<file path="config.mk">
export PLATFORM = asap7
export DESIGN_NAME = forwarding_unit
export DESIGN_NICKNAME = d
export VERILOG_FILES = /design/src/rtl/forwarding_unit_pkg.sv /design/src/rtl/forwarding_unit_fwd_select.sv /design/src/rtl/forwarding_unit.sv
export SDC_FILE = /design/constraint.sdc
export NUM_CORES = 1
export LEC_CHECK = 0
export BUFFER_PORTS_ARGS = -buffer_cell BUFx2_ASAP7_75t_R
export CORE_MARGIN = 2
export CORE_UTILIZATION = 40
export CORNER = TC
export DETAILED_ROUTE_END_ITERATION = 8
export PLACE_DENSITY = 0.71
export SYNTH_ARGS = -nofsm -noshare
export SYNTH_HDL_FRONTEND = slang
export SYNTH_SLANG_ARGS = --single-unit
</file>
<file path="constraint.sdc">
# times in ps, capacitances in fF
create_clock -name clk -period 1120 [get_ports clk]
set_input_delay 168 -clock clk [delete_from_list [all_inputs] [get_ports clk]]
set_output_delay 168 -clock clk [all_outputs]
set_load 10 [all_outputs]
</file>
<file path="src/rtl/forwarding_unit_pkg.sv">
// Shared constants for the EX-stage operand bypass logic: mux select
// encodings and the architectural register-address width.
package forwarding_unit_pkg;

  localparam int FWD_REG_AW = 5;

  typedef logic [1:0] fwd_sel_t;

  localparam fwd_sel_t FWD_RF    = 2'b00;
  localparam fwd_sel_t FWD_EXMEM = 2'b10;
  localparam fwd_sel_t FWD_MEMWB = 2'b01;

endpackage

</file>
<file path="src/rtl/forwarding_unit_fwd_select.sv">
// Single-operand bypass comparator: picks the youngest in-flight producer of
// rs, never forwarding a write to x0.
module fwd_select
  import forwarding_unit_pkg::*;
#(
  parameter int REG_AW = FWD_REG_AW
) (
  input  logic [REG_AW-1:0] rs_i,
  input  logic              exmem_regwr_i,
  input  logic [REG_AW-1:0] exmem_rd_i,
  input  logic              memwb_regwr_i,
  input  logic [REG_AW-1:0] memwb_rd_i,
  output logic [1:0]        sel_o
);

  logic exmem_hit_s;
  logic memwb_hit_s;

  assign exmem_hit_s = exmem_regwr_i && (exmem_rd_i != {REG_AW{1'b0}}) && (exmem_rd_i == rs_i);
  assign memwb_hit_s = memwb_regwr_i && (memwb_rd_i != {REG_AW{1'b0}}) && (memwb_rd_i == rs_i);

  // EX/MEM holds the younger result, so it outranks MEM/WB.
  always_comb begin
    sel_o = FWD_RF;
    if (exmem_hit_s) begin
      sel_o = FWD_EXMEM;
    end else if (memwb_hit_s) begin
      sel_o = FWD_MEMWB;
    end else begin
      sel_o = FWD_RF;
    end
  end

endmodule

</file>
<file path="src/rtl/forwarding_unit.sv">
// Operand-forwarding selector for the EX stage with performance counters of
// how many operands were bypassed from each later pipeline stage.
module forwarding_unit
  import forwarding_unit_pkg::*;
#(
  parameter int REG_AW = FWD_REG_AW,
  parameter int CNT_W  = 32
) (
  input  logic              clk,
  input  logic              rst,
  input  logic              exmem_regwr,
  input  logic [REG_AW-1:0] exmem_rd,
  input  logic              memwb_regwr,
  input  logic [REG_AW-1:0] memwb_rd,
  input  logic [REG_AW-1:0] idex_rs1,
  input  logic [REG_AW-1:0] idex_rs2,
  output logic [1:0]        forwardA,
  output logic [1:0]        forwardB,
  input  logic              cnt_clr,
  output logic [CNT_W-1:0]  fwd_cnt_exmem,
  output logic [CNT_W-1:0]  fwd_cnt_memwb
);

  logic [1:0]       sel_a_s;
  logic [1:0]       sel_b_s;
  logic [1:0]       n_exmem_s;
  logic [1:0]       n_memwb_s;
  logic [CNT_W-1:0] cnt_exmem_d;
  logic [CNT_W-1:0] cnt_exmem_q;
  logic [CNT_W-1:0] cnt_memwb_d;
  logic [CNT_W-1:0] cnt_memwb_q;

  fwd_select #(.REG_AW(REG_AW)) u_sel_a (
    .rs_i          (idex_rs1),
    .exmem_regwr_i (exmem_regwr),
    .exmem_rd_i    (exmem_rd),
    .memwb_regwr_i (memwb_regwr),
    .memwb_rd_i    (memwb_rd),
    .sel_o         (sel_a_s)
  );

  fwd_select #(.REG_AW(REG_AW)) u_sel_b (
    .rs_i          (idex_rs2),
    .exmem_regwr_i (exmem_regwr),
    .exmem_rd_i    (exmem_rd),
    .memwb_regwr_i (memwb_regwr),
    .memwb_rd_i    (memwb_rd),
    .sel_o         (sel_b_s)
  );

  assign forwardA = sel_a_s;
  assign forwardB = sel_b_s;

  // Each cycle both operands may bypass, so a counter advances by 0, 1 or 2.
  always_comb begin
    n_exmem_s   = {1'b0, (sel_a_s == FWD_EXMEM)} + {1'b0, (sel_b_s == FWD_EXMEM)};
    n_memwb_s   = {1'b0, (sel_a_s == FWD_MEMWB)} + {1'b0, (sel_b_s == FWD_MEMWB)};
    cnt_exmem_d = cnt_exmem_q + CNT_W'(n_exmem_s);
    cnt_memwb_d = cnt_memwb_q + CNT_W'(n_memwb_s);
  end

  // Counter state: async reset, then clear outranks increment.
  always_ff @(posedge clk or posedge rst) begin
    if (rst) begin
      cnt_exmem_q <= {CNT_W{1'b0}};
      cnt_memwb_q <= {CNT_W{1'b0}};
    end else if (cnt_clr) begin
      cnt_exmem_q <= {CNT_W{1'b0}};
      cnt_memwb_q <= {CNT_W{1'b0}};
    end else begin
      cnt_exmem_q <= cnt_exmem_d;
      cnt_memwb_q <= cnt_memwb_d;
    end
  end

  assign fwd_cnt_exmem = cnt_exmem_q;
  assign fwd_cnt_memwb = cnt_memwb_q;

endmodule

</file>
<file path="asap7_excerpts/config.mk">
# From asap7/config.mk (excerpt)
# A value set with ?= is a default, which the design's own settings replace.
export DONT_USE_CELLS          = *x1p*_ASAP7* *xp*_ASAP7*
export DONT_USE_CELLS          += SDF* ICG*
export IO_PLACER_H             ?= M4
export IO_PLACER_V             ?= M5
export MIN_ROUTING_LAYER       ?= M2
export MIN_CLK_ROUTING_LAYER   ?= M4
export MAX_ROUTING_LAYER       ?= M7
</file>
<file path="asap7_excerpts/tech.lef">
# From asap7/lef/asap7_tech_1x_201209.lef (excerpt)
LAYER M2
  TYPE ROUTING ;
  DIRECTION HORIZONTAL ;
  WIDTH 0.018 ;
  PITCH 0.045 0.036 ;
END M2
LAYER M3
  TYPE ROUTING ;
  DIRECTION VERTICAL ;
  PITCH 0.036 ;
  WIDTH 0.018 ;
END M3
LAYER M4
  TYPE ROUTING ;
  DIRECTION HORIZONTAL ;
  PITCH 0.048 ;
  WIDTH 0.024 ;
END M4
LAYER M5
  TYPE ROUTING ;
  DIRECTION VERTICAL ;
  PITCH 0.048 ;
  WIDTH 0.024 ;
END M5
LAYER M6
  TYPE ROUTING ;
  DIRECTION HORIZONTAL ;
  PITCH 0.064 ;
  WIDTH 0.032 ;
END M6
LAYER M7
  TYPE ROUTING ;
  DIRECTION VERTICAL ;
  PITCH 0.064 ;
  WIDTH 0.032 ;
  TYPE ROUTING ;
  DIRECTION VERTICAL ;
END M7
# From asap7/lef/asap7sc7p5t_28_R_1x_220121a.lef (excerpt)
SITE asap7sc7p5t
  CLASS CORE ;
  SIZE 0.054 BY 0.270 ;
END asap7sc7p5t
</file>
<file path="asap7_excerpts/setRC.tcl">
# From asap7/setRC.tcl (excerpt)
# kohm/um and fF/um, for estimates until the routed wires are extracted.
set_layer_rc -layer M2 -resistance 4.62311E-02 -capacitance 1.84542E-01
set_layer_rc -layer M3 -resistance 3.63251E-02 -capacitance 1.53955E-01
set_layer_rc -layer M4 -resistance 2.03083E-02 -capacitance 1.89434E-01
set_layer_rc -layer M5 -resistance 1.93005E-02 -capacitance 1.71593E-01
set_layer_rc -layer M6 -resistance 1.18619E-02 -capacitance 1.76146E-01
set_layer_rc -layer M7 -resistance 1.25311E-02 -capacitance 1.47030E-01
set_wire_rc -signal -resistance 3.23151E-02 -capacitance 1.73323E-01
set_wire_rc -clock -resistance 5.13971E-02 -capacitance 1.44549E-01
</file>
<file path="asap7_excerpts/cells.lib">
/* Parts of the Liberty data used for synthesis and timing (excerpt, values as in the source).
   Cells: for some kinds of gate, the type with the most instances after synthesis of the first run.
   Some cells of the worst setup path after synthesis of the first run are included. Delay tables
   are given for some arcs of that path. Further tables are examples, with their first few index
   points only. Units and nominal conditions, the same in each file, are given once. Everything else
   is left out. */
/* asap7/lib/NLDM/asap7sc7p5t_AO_RVT_TT_nldm_211120.lib.gz */
library (asap7sc7p5t_AO_RVT_TT_nldm_211120) {
  delay_model : table_lookup;
  capacitive_load_unit (1,ff);
  leakage_power_unit : "1pW";
  time_unit : "1ps";
  voltage_unit : "1V";
  input_threshold_pct_fall : 50;
  input_threshold_pct_rise : 50;
  nom_temperature : 25;
  nom_voltage : 0.7;
  output_threshold_pct_fall : 50;
  output_threshold_pct_rise : 50;
  slew_lower_threshold_pct_fall : 10;
  slew_lower_threshold_pct_rise : 10;
  slew_upper_threshold_pct_fall : 90;
  slew_upper_threshold_pct_rise : 90;
  operating_conditions (PVT_0P7V_25C) {
    process : 1;
    temperature : 25;
    voltage : 0.7;
  }
  lu_table_template (delay_template_7x7_x1) {
    variable_1 : input_net_transition;
    variable_2 : total_output_net_capacitance;
  }
  cell (AOI21x1_ASAP7_75t_R) {
    area : 0.11664;
    pin (Y) {
      direction : output;
      function : "(!A1 * !B) + (!A2 * !B)";
      timing () {
        related_pin : "A2";
        timing_sense : negative_unate;
        timing_type : combinational;
        cell_rise (delay_template_7x7_x1) {
          index_1 ("5, 10, 20, 40, 80, 160, 320");
          index_2 ("0.36, 0.72, 1.44, 2.88, 5.76, 11.52, 23.04");
          values ( \
            "8.81627, 10.2534, 13.0825, 18.6841, 29.846, 52.1161, 96.6249", \
            "10.205, 11.6247, 14.4887, 20.0967, 31.2791, 53.5571, 98.0454", \
            "12.4691, 14.1163, 17.1697, 22.8172, 33.9947, 56.2696, 100.784", \
            "15.6743, 17.6764, 21.3561, 27.8388, 39.3208, 61.6117, 106.311", \
            "20.0445, 22.7222, 27.3163, 35.4464, 48.9634, 72.4076, 117.14", \
            "26.1347, 29.6034, 35.6474, 46.218, 63.007, 91.2883, 138.723", \
            "35.3782, 39.8761, 47.9934, 61.3944, 83.2175, 118.549, 175.997" \
          );
        }
      }
    }
    pin (A1) {
      direction : input;
      capacitance : 1.11252;
    }
    pin (A2) {
      direction : input;
      capacitance : 0.963289;
    }
    pin (B) {
      direction : input;
      capacitance : 1.13437;
    }
  }
}
/* asap7/lib/NLDM/asap7sc7p5t_INVBUF_RVT_TT_nldm_220122.lib.gz */
library (asap7sc7p5t_INVBUF_RVT_TT_nldm_211120) {
  lu_table_template (delay_template_7x7_x1) {
    variable_1 : input_net_transition;
    variable_2 : total_output_net_capacitance;
  }
  cell (BUFx2_ASAP7_75t_R) {
    area : 0.0729;
    pin (Y) {
      direction : output;
      function : "A";
      timing () {
        related_pin : "A";
        timing_sense : positive_unate;
        timing_type : combinational;
        cell_fall (delay_template_7x7_x1) {
          index_1 ("5, 10, 20, 40, 80, 160, 320");
          index_2 ("1.44, 2.88, 5.76, 11.52, 23.04, 46.08, 92.16");
          values ( \
            "18.469, 21.5177, 26.7805, 36.4587, 55.2937, 92.8053, 167.651", \
            "20.1543, 23.2247, 28.4881, 38.1668, 57.0363, 94.5265, 169.396", \
            "23.8343, 26.8191, 32.0155, 41.7962, 60.6564, 98.2173, 173.081", \
            "30.2713, 33.4216, 38.7057, 48.4234, 67.1997, 104.667, 179.54", \
            "39.1506, 42.5447, 48.1008, 57.9234, 76.8625, 114.324, 189.127", \
            "51.4428, 55.2048, 61.1634, 71.2342, 90.1515, 127.804, 202.553", \
            "67.8243, 72.1925, 78.8022, 89.4095, 108.375, 145.638, 220.33" \
          );
        }
      }
    }
    pin (A) {
      direction : input;
      capacitance : 0.534279;
    }
  }
  cell (INVx1_ASAP7_75t_R) {
    area : 0.04374;
    leakage_power () {
      value : 51.1588;
    }
    pin (Y) {
      direction : output;
      function : "!A";
    }
    pin (A) {
      direction : input;
      capacitance : 0.619928;
    }
  }
}
/* asap7/lib/NLDM/asap7sc7p5t_SEQ_RVT_TT_nldm_220123.lib */
library (asap7sc7p5t_SEQ_RVT_TT_nldm_220123) {
  power_lut_template (passive_power_template_7x1) {
    variable_1 : input_transition_time;
  }
  cell (DFFASRHQNx1_ASAP7_75t_R) {
    area : 0.37908;
    leakage_power () {
      value : 288.555;
    }
    pin (QN) {
      direction : output;
      function : "IQN";
    }
    pin (CLK) {
      direction : input;
      capacitance : 0.462899;
      internal_power () {
        when : "(!D * !RESETN * !SETN * !QN)";
        rise_power (passive_power_template_7x1) {
          index_1 ("5, 10, 20");
          values ( \
            "0.267014, 0.264108, 0.259228" \
          );
        }
      }
    }
    pin (D) {
      direction : input;
      capacitance : 0.561679;
    }
    pin (RESETN) {
      direction : input;
      capacitance : 0.73979;
    }
    pin (SETN) {
      direction : input;
      capacitance : 1.07945;
    }
    ff (IQN,IQNN) {
      clear : "!SETN";
      clocked_on : "CLK";
      next_state : "!D";
      preset : "!RESETN";
    }
  }
}
/* asap7/lib/NLDM/asap7sc7p5t_SIMPLE_RVT_TT_nldm_211120.lib.gz */
library (asap7sc7p5t_SIMPLE_RVT_TT_nldm_211120) {
  lu_table_template (delay_template_7x7_x1) {
    variable_1 : input_net_transition;
    variable_2 : total_output_net_capacitance;
  }
  cell (OR3x1_ASAP7_75t_R) {
    area : 0.08748;
    leakage_power () {
      value : 98.7865;
    }
    pin (Y) {
      direction : output;
      function : "(A) + (B) + (C)";
    }
    pin (A) {
      direction : input;
      capacitance : 0.591509;
    }
    pin (B) {
      direction : input;
      capacitance : 0.553062;
    }
    pin (C) {
      direction : input;
      capacitance : 0.553348;
    }
  }
  cell (OR5x1_ASAP7_75t_R) {
    area : 0.11664;
    pin (Y) {
      direction : output;
      function : "(A) + (B) + (C) + (D) + (E)";
      timing () {
        related_pin : "E";
        timing_sense : positive_unate;
        timing_type : combinational;
        cell_fall (delay_template_7x7_x1) {
          index_1 ("5, 10, 20, 40, 80, 160, 320");
          index_2 ("0.72, 1.44, 2.88, 5.76, 11.52, 23.04, 46.08");
          values ( \
            "45.4282, 49.9858, 57.2298, 69.0952, 89.6148, 127.793, 202.651", \
            "46.5301, 51.051, 58.3369, 70.1981, 90.7104, 128.885, 203.747", \
            "48.4148, 52.9409, 60.2208, 72.0801, 92.6114, 130.787, 205.631", \
            "51.6454, 56.1852, 63.4548, 75.3126, 95.836, 134.026, 208.878", \
            "56.4926, 61.1164, 68.4875, 80.4544, 101.062, 139.182, 214.048", \
            "62.7173, 67.5539, 75.1443, 87.3886, 108.389, 146.953, 221.826", \
            "71.0968, 76.2651, 84.3625, 97.1768, 118.579, 157.382, 232.573" \
          );
        }
      }
    }
    pin (A) {
      direction : input;
      capacitance : 0.516661;
    }
    pin (B) {
      direction : input;
      capacitance : 0.469667;
    }
    pin (C) {
      direction : input;
      capacitance : 0.468006;
    }
    pin (D) {
      direction : input;
      capacitance : 0.468636;
    }
    pin (E) {
      direction : input;
      capacitance : 0.505944;
    }
  }
  cell (XNOR2x2_ASAP7_75t_R) {
    area : 0.16038;
    leakage_power () {
      value : 236.537;
    }
    pin (Y) {
      direction : output;
      function : "(A * B) + (!A * !B)";
    }
    pin (A) {
      direction : input;
      capacitance : 0.972655;
    }
    pin (B) {
      direction : input;
      capacitance : 0.940348;
    }
  }
}
</file>
======== Cells and area after synthesis of the first run, for the excerpt's cell types ========
cells by type
  cell                           count  total area (sq um)
  INVx1                          72     3.149
  DFFASRHQNx1                    64     24.261
  OR3x1                          44     3.849
  XNOR2x2                        41     6.576
  OR5x1                          18     2.100
  BUFx2                          15     1.094
  AOI21x1                        6      0.700
  types not in the excerpt (21)  163    17.088
  all cells                      423    58.816

======== Slew, load and delay along the worst setup path after synthesis of the first run ========
OpenSTA, ideal clock, no wires.
launch
  path kind ............................... input port to flip-flop
  arrival at the input port ............... 168.0 ps
arcs
  cell     timing arc  edges       input slew (ps)  fanout  output load (fF)  cell delay (ps)  arrival at the output (ps)
  OR5x1    E->Y        fall->fall  0.0              1       0.99              46.1             214.1
  NAND2x1  B->Y        fall->rise  18.2             2       1.19              15.0             229.0
  OR4x1    A->Y        rise->rise  16.9             1       0.54              16.4             245.5
  OR3x1    C->Y        rise->rise  8.7              3       3.17              25.7             271.2
  INVx1    A->Y        rise->fall  30.7             2       1.09              13.8             285.0
  OR3x1    B->Y        fall->fall  14.9             1       1.83              34.9             319.9
  FAx1     A->CON      fall->rise  19.3             3       2.13              34.9             354.9
  INVx1    A->Y        rise->fall  58.9             3       1.61              21.5             376.4
  OR4x1    C->Y        fall->fall  24.1             1       0.53              38.8             415.2
  BUFx2    A->Y        fall->fall  13.0             8       6.35              30.5             445.7
  OR3x1    A->Y        fall->fall  25.6             1       0.53              30.3             476.0
  BUFx2    A->Y        fall->fall  11.3             7       5.87              29.1             505.1
  OR4x1    B->Y        fall->fall  24.0             1       0.96              39.8             544.9
  AOI21x1  A2->Y       fall->rise  17.0             1       0.56              12.7             557.6
at the end point
  arrival time ............................ 557.6 ps
  data required time ...................... 1,092.2 ps
  setup slack ............................. 534.6 ps

==> flow_summary.rst, run 1 <==
.. list-table::
   :header-rows: 1

   * - Metric
     - Value
   * - IO Pins
     - 93
   * - Worst relative slew slack
     - 37.3%
   * - Layer with the highest usage after global routing
     - M2
   * - Number of buffers inserted for hold repair after clock tree synthesis
     - 0
   * - Arr. time, crit path
     - 618 ps
   * - Total half-perimeter wirelength after legalization and detailed placement
     - 967 um
   * - Worst-Margin Slew
     - 201 ps
   * - Switching power
     - 0.0000312 W
   * - Largest net degree at the start of global routing
     - 65
   * - Count of distinct cell types in the synthesized netlist
     - 28
   * - Count of warnings emitted by yosys
     - 1
   * - Final period demand of the worst path
     - 576 ps
   * - Remaining routing DRC violations
     - 0
   * - Antenna Diode Count
     - 0
   * - Worst hold margin
     - 74.2 ps
   * - Filler Cell Count
     - 765
   * - Cell-internal power
     - 0.0000705 W
   * - GRT M4 Usage
     - 3.55%
   * - Max Fanout on Critical Path
     - 20
   * - Clock tree from TritonCTS
     - built
   * - Worst min-delay path startpoint
     - fwd_cnt_exmem[31]
   * - Vias after detailed routing
     - 4228
   * - Y dimension of the die
     - 16.1 um
   * - Number of nets with antenna violations after detailed routing
     - 0
   * - Number of clock sinks
     - 64
   * - Reg2reg start
     - fwd_cnt_exmem[0]
   * - Synthesized instance count
     - 423
   * - Post-synthesis sequential element count
     - 64
   * - Most frequent cell after synthesis
     - INVx1_ASAP7_75t_R
   * - Kind of start point of the critical path
     - input pin
   * - Category of the most critical setup path
     - in -> reg
   * - Cell area after synthesis
     - 58.8 um^2
   * - M3 wire len
     - 598 um
   * - Number of resized instances in the post-cts repair step
     - 0
   * - Portion of the post-synthesis area used by sequential elements
     - 41.2%
   * - Result of the run
     - complete, no violations
   * - Portion of total power attributed to sequential cells
     - 35.7%
   * - Unrepaired setup endpoints after global routing
     - no
   * - Root buffer cell
     - BUFx4_ASAP7_75t_R
   * - Vias in the first global route
     - 4151
   * - M3 track demand over resource in global routing
     - 11.8%
   * - Number of clock buffers inserted by TritonCTS
     - 9
   * - Worst setup EP type
     - register
   * - Dominant cells by area after synthesis
     - DFFASRHQNx1_ASAP7_75t_R, XNOR2x2_ASAP7_75t_R, OR3x1_ASAP7_75t_R
   * - Power share of the combinational group
     - 11.4%
   * - Dominant synthesized flop cell
     - DFFASRHQNx1_ASAP7_75t_R
   * - Maximum ir drop on the vdd rail
     - 0.407 mV
   * - Width of the die
     - 16.1 um
   * - M4 Routed Length
     - 166 um
   * - Detailed-route wire length
     - 1.26 mm
   * - Switching Share
     - 30.6%
   * - Fraction of synthesis flops using an asynchronous set or reset pin
     - 100%
   * - Combined global-route utilization of all metal layers
     - 5.98%
   * - Reported leakage power
     - 57.2 nW
   * - Worst-Skew Late Latency
     - 63 ps
   * - Maximum clock frequency
     - 1.74 GHz
   * - Max capacitance violation total
     - 0
   * - Final Slew Violations
     - 0
   * - Endpoints failing hold
     - 0
   * - Setup clock skew after layout
     - 4.57 ps
   * - Share of cells above drive strength 1
     - 38.5%
   * - Multi-input gate area in the final layout
     - 29.9 um^2
   * - Initial detailed-routing violation count
     - 65
   * - Portion of the clock cycle consumed by the worst path in the final layout
     - 51.4%
   * - Register Area
     - 24.3 um^2
   * - CTS clk-pin slew, worst paths
     - 21 ps
   * - Synthesized area per cell
     - 0.139 um^2
   * - # H-tree levels
     - 3
   * - Number of post-CTS setup repair buffers
     - 0
   * - Leading cell types by count after synthesis
     - INVx1_ASAP7_75t_R, DFFASRHQNx1_ASAP7_75t_R, OR3x1_ASAP7_75t_R
   * - Ratio of routed vias to standard cells
     - 6.36
   * - Pwr per Cell Area
     - 1430 nW/um^2
   * - Placer congestion estimate
     - 0.569
   * - Grt total ovfl
     - 0
   * - Share of total power in the clock network
     - 52.9%
   * - M2 WL
     - 459 um
   * - Setup violation total in the final timing report
     - 0
   * - Maximum clock insertion buffer count
     - 2
   * - Cell taking the most area after synthesis
     - DFFASRHQNx1_ASAP7_75t_R
   * - Average routed wire per standard cell
     - 1.90 um
   * - Share of the synthesized area in the top cell type
     - 41.2%
   * - Number of buffers inserted by port buffering
     - 92
   * - Final-stage net count
     - 599
   * - Floorplan core area
     - 143 um^2
   * - Layout overhead on the synthesized area
     - 21.4%
   * - Starting utilization of the core area
     - 41.1%
   * - Number of placement rows
     - 44
   * - Final TNS setup
     - 0 ps
   * - DR pass1 iterations
     - 3
   * - Req. time, crit path
     - 1162 ps
   * - Path type of the worst min-delay path
     - reg -> reg
   * - Global-route wire length before repair
     - 2.05 mm
   * - M2 track demand over resource in global routing
     - 12.0%
   * - Timing startpoint of the critical path
     - exmem_rd[2]
   * - Final standard cell utilization of the core
     - 49.9%
   * - DIE AREA
     - 260 um^2
==> power groups by stage <==
stage | Sequential (W) | Clock, W | Combinational, W
6_report | 0.0000364 | 0.0000538 | 0.0000116
5_1_grt | 0.0000363 | 0.0000569 | 0.0000123
4_1_cts | 0.0000364 | 0.0000548 | 0.0000116
3_5_place_dp | 0.0000375 | 0 | 0.0000115
3_3_place_gp | 0.0000375 | 0 | 0.0000114
2_1_floorplan | 0.0000375 | 0 | 0.00000857
==> routing by layer <==
metal	part of all wire, %	vias to the layer above
M1	-	1623
M2	36	2296
M3	47	260
M4	13	49
M5	3.1	0
M6	0	0
M7	0	-
==> kinds of logic after synthesis <==
group | after synthesis | synth area share, %
AND/OR/NAND/NOR | 181 | 29.2
buffers and inverters | 90 | 7.86
flip-flops | 64 | 41.2
XOR/XNOR | 56 | 15.4
AO/OA/AOI/OAI | 29 | 5.50
adder cells (fa/ha/maj) | 2 | 0.694
other | 1 | 0.0744
==> critical path, stage by stage <==
cell and delay, ps:
BUFx2_ASAP7_75t_R 19, OR5x1_ASAP7_75t_R 50, NAND2x1_ASAP7_75t_R 16, OR4x1_ASAP7_75t_R 17, OR3x1_ASAP7_75t_R 27, INVx1_ASAP7_75t_R 16
OR3x1_ASAP7_75t_R 36, FAx1_ASAP7_75t_R 38, INVx1_ASAP7_75t_R 25, OR4x1_ASAP7_75t_R 90, OR5x1_ASAP7_75t_R 62, XNOR2x2_ASAP7_75t_R 30
AND2x2_ASAP7_75t_R 19
==> per-stage QoR <==
step	instance area [um^2]	power [W]	std cells	setup WS, ps
2_1_floorplan	61.6	0.0000461	486	535
3_3_place_gp	69.5	0.0000489	649	490
3_5_place_dp	69.5	0.0000491	649	483
4_1_cts	71.4	0.000103	665	547
5_1_grt	71.4	0.000106	665	530
6_report	71.4	0.000102	665	544
==> layout by cell type (no fill, tap or decap), types with 2 or more instances in the layout <==
master,netlist,routed
AND2x2_ASAP7_75t_R,37,37
AND3x1_ASAP7_75t_R,18,18
AND5x1_ASAP7_75t_R,2,2
AO21x1_ASAP7_75t_R,3,3
AOI21x1_ASAP7_75t_R,6,6
BUFx10_ASAP7_75t_R,0,2
BUFx2_ASAP7_75t_R,15,94
BUFx4_ASAP7_75t_R,0,9
BUFx8_ASAP7_75t_R,0,2
DFFASRHQNx1_ASAP7_75t_R,64,64
FAx1_ASAP7_75t_R,2,2
INVx1_ASAP7_75t_R,72,70
INVx2_ASAP7_75t_R,0,2
NAND2x1_ASAP7_75t_R,8,8
NOR2x1_ASAP7_75t_R,3,3
NOR3x1_ASAP7_75t_R,4,4
OA21x2_ASAP7_75t_R,4,4
OAI21x1_ASAP7_75t_R,15,15
OR2x2_ASAP7_75t_R,15,15
OR3x1_ASAP7_75t_R,44,44
OR4x1_ASAP7_75t_R,29,29
OR5x1_ASAP7_75t_R,18,18
TIEHIx1_ASAP7_75t_R,1,64
XNOR2x1_ASAP7_75t_R,5,5
XNOR2x2_ASAP7_75t_R,41,41
XOR2x2_ASAP7_75t_R,10,10
==> sequential cells by signal, indices dropped and copies added, names as in the netlist <==
name           count
fwd_cnt_exmem     32
fwd_cnt_memwb     32
==> worst paths after layout <==
path,to,slack [ps],depth (start not counted)
setup / recovery,fwd_cnt_memwb[24],544,13
hold / removal,fwd_cnt_exmem[31],74,2
setup reg to reg,fwd_cnt_exmem[29],725,6
hold reg to reg,fwd_cnt_exmem[31],74,2
max in group asynchronous,fwd_cnt_memwb[25],911,3
min in group asynchronous,fwd_cnt_exmem[3],161,3
==> cell type report <==
type / count / share of cell area, %
multi-input cells: 268 / 41.9
flip-flops and latches: 64 / 34.0
repair buffers: 93 / 9.52
inverters: 72 / 4.45
tie cells: 64 / 3.92
well taps: 88 / 3.59
clock buffers: 15 / 2.55
clock inverters: 1 / 0.102
Note: power is estimated with default switching activity, not from simulation.
==> run 2: changes to the inputs <==
==> constraint.sdc (replaced) <==
# times in ps, capacitances in fF
create_clock -name clk -period 540 [get_ports clk]
set_input_delay 81 -clock clk [delete_from_list [all_inputs] [get_ports clk]]
set_output_delay 81 -clock clk [all_outputs]
set_load 10 [all_outputs]
==> run 2 against run 1 <==
Clock skew is 0.45 ps lower. Die area did not move. Highest routed layer unchanged. Register-to-register slack lost 520 ps.
==> flow_summary.rst, run 2 (synthesized netlist as in run 1, its figures left out) <==
.. list-table::
   :header-rows: 1

   * - Metric
     - Value
   * - Grt total ovfl
     - 0
   * - Largest net degree at the start of global routing
     - 57
   * - Switching power
     - 0.0000603 W
   * - Antenna Diode Count
     - 0
   * - Global-route wire length before repair
     - 2.05 mm
   * - Share of total power in the clock network
     - 49.5%
   * - Number of buffers inserted for hold repair after clock tree synthesis
     - 0
   * - Number of placement rows
     - 44
   * - Final Slew Violations
     - 0
   * - Reported leakage power
     - 57.6 nW
   * - Maximum clock frequency
     - 2.16 GHz
   * - Number of post-CTS setup repair buffers
     - 0
   * - Number of buffers inserted by port buffering
     - 92
   * - Setup clock skew after layout
     - 4.12 ps
   * - Worst-Margin Slew
     - 186 ps
   * - Number of clock buffers inserted by TritonCTS
     - 9
   * - # H-tree levels
     - 3
   * - Layout overhead on the synthesized area
     - 21.4%
   * - Cell-internal power
     - 0.000136 W
   * - Share of cells above drive strength 1
     - 38.7%
   * - Power share of the combinational group
     - 12.1%
   * - Kind of start point of the critical path
     - input pin
   * - Setup violation total in the final timing report
     - 0
   * - Maximum ir drop on the vdd rail
     - 0.880 mV
   * - Number of clock sinks
     - 64
   * - Worst-Skew Late Latency
     - 61 ps
   * - Portion of the clock cycle consumed by the worst path in the final layout
     - 85.9%
   * - Max Fanout on Critical Path
     - 20
   * - Portion of total power attributed to sequential cells
     - 38.3%
   * - Remaining routing DRC violations
     - 0
   * - R2r endpoint
     - fwd_cnt_exmem[14]
   * - Worst relative slew slack
     - 41.9%
   * - Number of resized instances in the post-cts repair step
     - 0
   * - Total half-perimeter wirelength after legalization and detailed placement
     - 990 um
   * - Final period demand of the worst path
     - 464 ps
   * - Vias after detailed routing
     - 4284
   * - Floorplan core area
     - 143 um^2
   * - Category of the most critical setup path
     - in -> reg
   * - CTS clk-pin slew, worst paths
     - 19 ps
   * - Pwr per Cell Area
     - 2760 nW/um^2
   * - Commonest non-fill, non-tap cells in the layout
     - BUFx2_ASAP7_75t_R, INVx1_ASAP7_75t_R, DFFASRHQNx1_ASAP7_75t_R, TIEHIx1_ASAP7_75t_R, OR3x1_ASAP7_75t_R
   * - Number of nets with antenna violations after detailed routing
     - 0
   * - Req. time, crit path
     - 582 ps
   * - Starting utilization of the core area
     - 41.1%
   * - Ratio of routed vias to standard cells
     - 6.42
   * - Switching Share
     - 30.6%
   * - Final TNS setup
     - 0 ps
   * - Arr. time, crit path
     - 506 ps
   * - Clock tree from TritonCTS
     - built
   * - Unrepaired setup endpoints after global routing
     - no
   * - Most common cell after layout, fill and taps aside
     - BUFx2_ASAP7_75t_R
   * - Number of cells traversed by the worst register-to-register path
     - 7
   * - Width of the die
     - 16.1 um
   * - Number of cells in the design after placement
     - 653
   * - Vias in the first global route
     - 4067
   * - Initial detailed-routing violation count
     - 50
   * - Detailed-route wire length
     - 1.27 mm
   * - Combined global-route utilization of all metal layers
     - 6.00%
   * - Y dimension of the die
     - 16.1 um
   * - Average routed wire per standard cell
     - 1.91 um
   * - IO Pins
     - 93
   * - Path type of the worst min-delay path
     - in -> async
   * - Register-to-Register Setup Slack
     - 200 ps
   * - Worst setup EP type
     - register
   * - DR pass1 iterations
     - 4
   * - Root buffer cell
     - BUFx4_ASAP7_75t_R
   * - Placer congestion estimate
     - 0.565
   * - Result of the run
     - complete, no violations
   * - Maximum clock insertion buffer count
     - 2
   * - Reg2reg start
     - fwd_cnt_exmem[0]
   * - Max capacitance violation total
     - 0
   * - Final cell count without fillers
     - 667
   * - Final-stage net count
     - 603
   * - DIE AREA
     - 260 um^2
   * - Endpoints failing hold
     - 0
run 2: changes by cell type in the layout (fill, tap and decap cells not counted), sizes merged:
cell and delta:
BUF +3, INV -1
run 2: worst max-delay path by stage:
stage	slack [ps]	cells after the start	endpoint	start
after global placement	22	14	fwd_cnt_memwb[24]	exmem_rd[2]
after CTS	80	14	fwd_cnt_memwb[24]	exmem_rd[2]
final	76	14	fwd_cnt_memwb[24]	exmem_rd[2]
after floorplan	42	14	fwd_cnt_memwb[26]	exmem_rd[2]
after detailed placement	15	14	fwd_cnt_memwb[19]	exmem_rd[2]
after global routing	70	14	fwd_cnt_memwb[24]	exmem_rd[2]
run 2: stage by stage:
step	utilization (%)	hold slack, ps	area, um^2	worst slack, ps	total power (W)
finish	49.9	45.8	71.4	76.2	0.000197
global route	49.9	47.6	71.4	70.3	0.000205
CTS	49.9	48.0	71.4	80.0	0.000199
detailed placement	48.8	75.1	69.8	14.9	0.000102
global placement	48.8	73.2	69.8	21.8	0.000101
floorplan	-	70.7	61.6	41.6	0.0000955
run 2: final cells by class:
type,instances,area [um^2]
Tie cell,64,2.80
Timing Repair Buffer,97,7.14
Sequential cell,64,24.3
Clock buffer,14,1.59
Tap cell,88,2.57
Multi-Input combinational cell,268,29.9
Fill cell,758,71.6
Inverter,72,3.18
run 2: critical path, cell delays in order:
cell and delay (ps):
BUFx2_ASAP7_75t_R 20, OR5x1_ASAP7_75t_R 50, NAND2x1_ASAP7_75t_R 17, OR4x1_ASAP7_75t_R 18
OR3x1_ASAP7_75t_R 27, INVx1_ASAP7_75t_R 15, OR3x1_ASAP7_75t_R 35, FAx1_ASAP7_75t_R 37
INVx1_ASAP7_75t_R 23, OR4x1_ASAP7_75t_R 39, BUFx3_ASAP7_75t_R 34, OR5x1_ASAP7_75t_R 53
XNOR2x2_ASAP7_75t_R 30, AND2x2_ASAP7_75t_R 19
run 2: power by group through the flow:
stage / combinational (W) / clock [W] / sequential, W
2_1_floorplan: 0.0000177 / 0 / 0.0000778
3_3_place_gp: 0.0000235 / 0 / 0.0000778
3_5_place_dp: 0.0000239 / 0 / 0.0000778
4_1_cts: 0.0000239 / 0.0000996 / 0.0000755
5_1_grt: 0.0000253 / 0.000104 / 0.0000754
6_report: 0.0000238 / 0.0000975 / 0.0000755
run 2: per-layer routing:
layer | up-vias | wire length (um) | global-route usage [%]
M1 | 1630 | - | -
M2 | 2330 | 463 | 12.2
M3 | 269 | 602 | 11.8
M4 | 55 | 162 | 3.26
M5 | 0 | 43 | 2.12
M6 | 0 | 0 | 0
M7 | - | 0 | 0
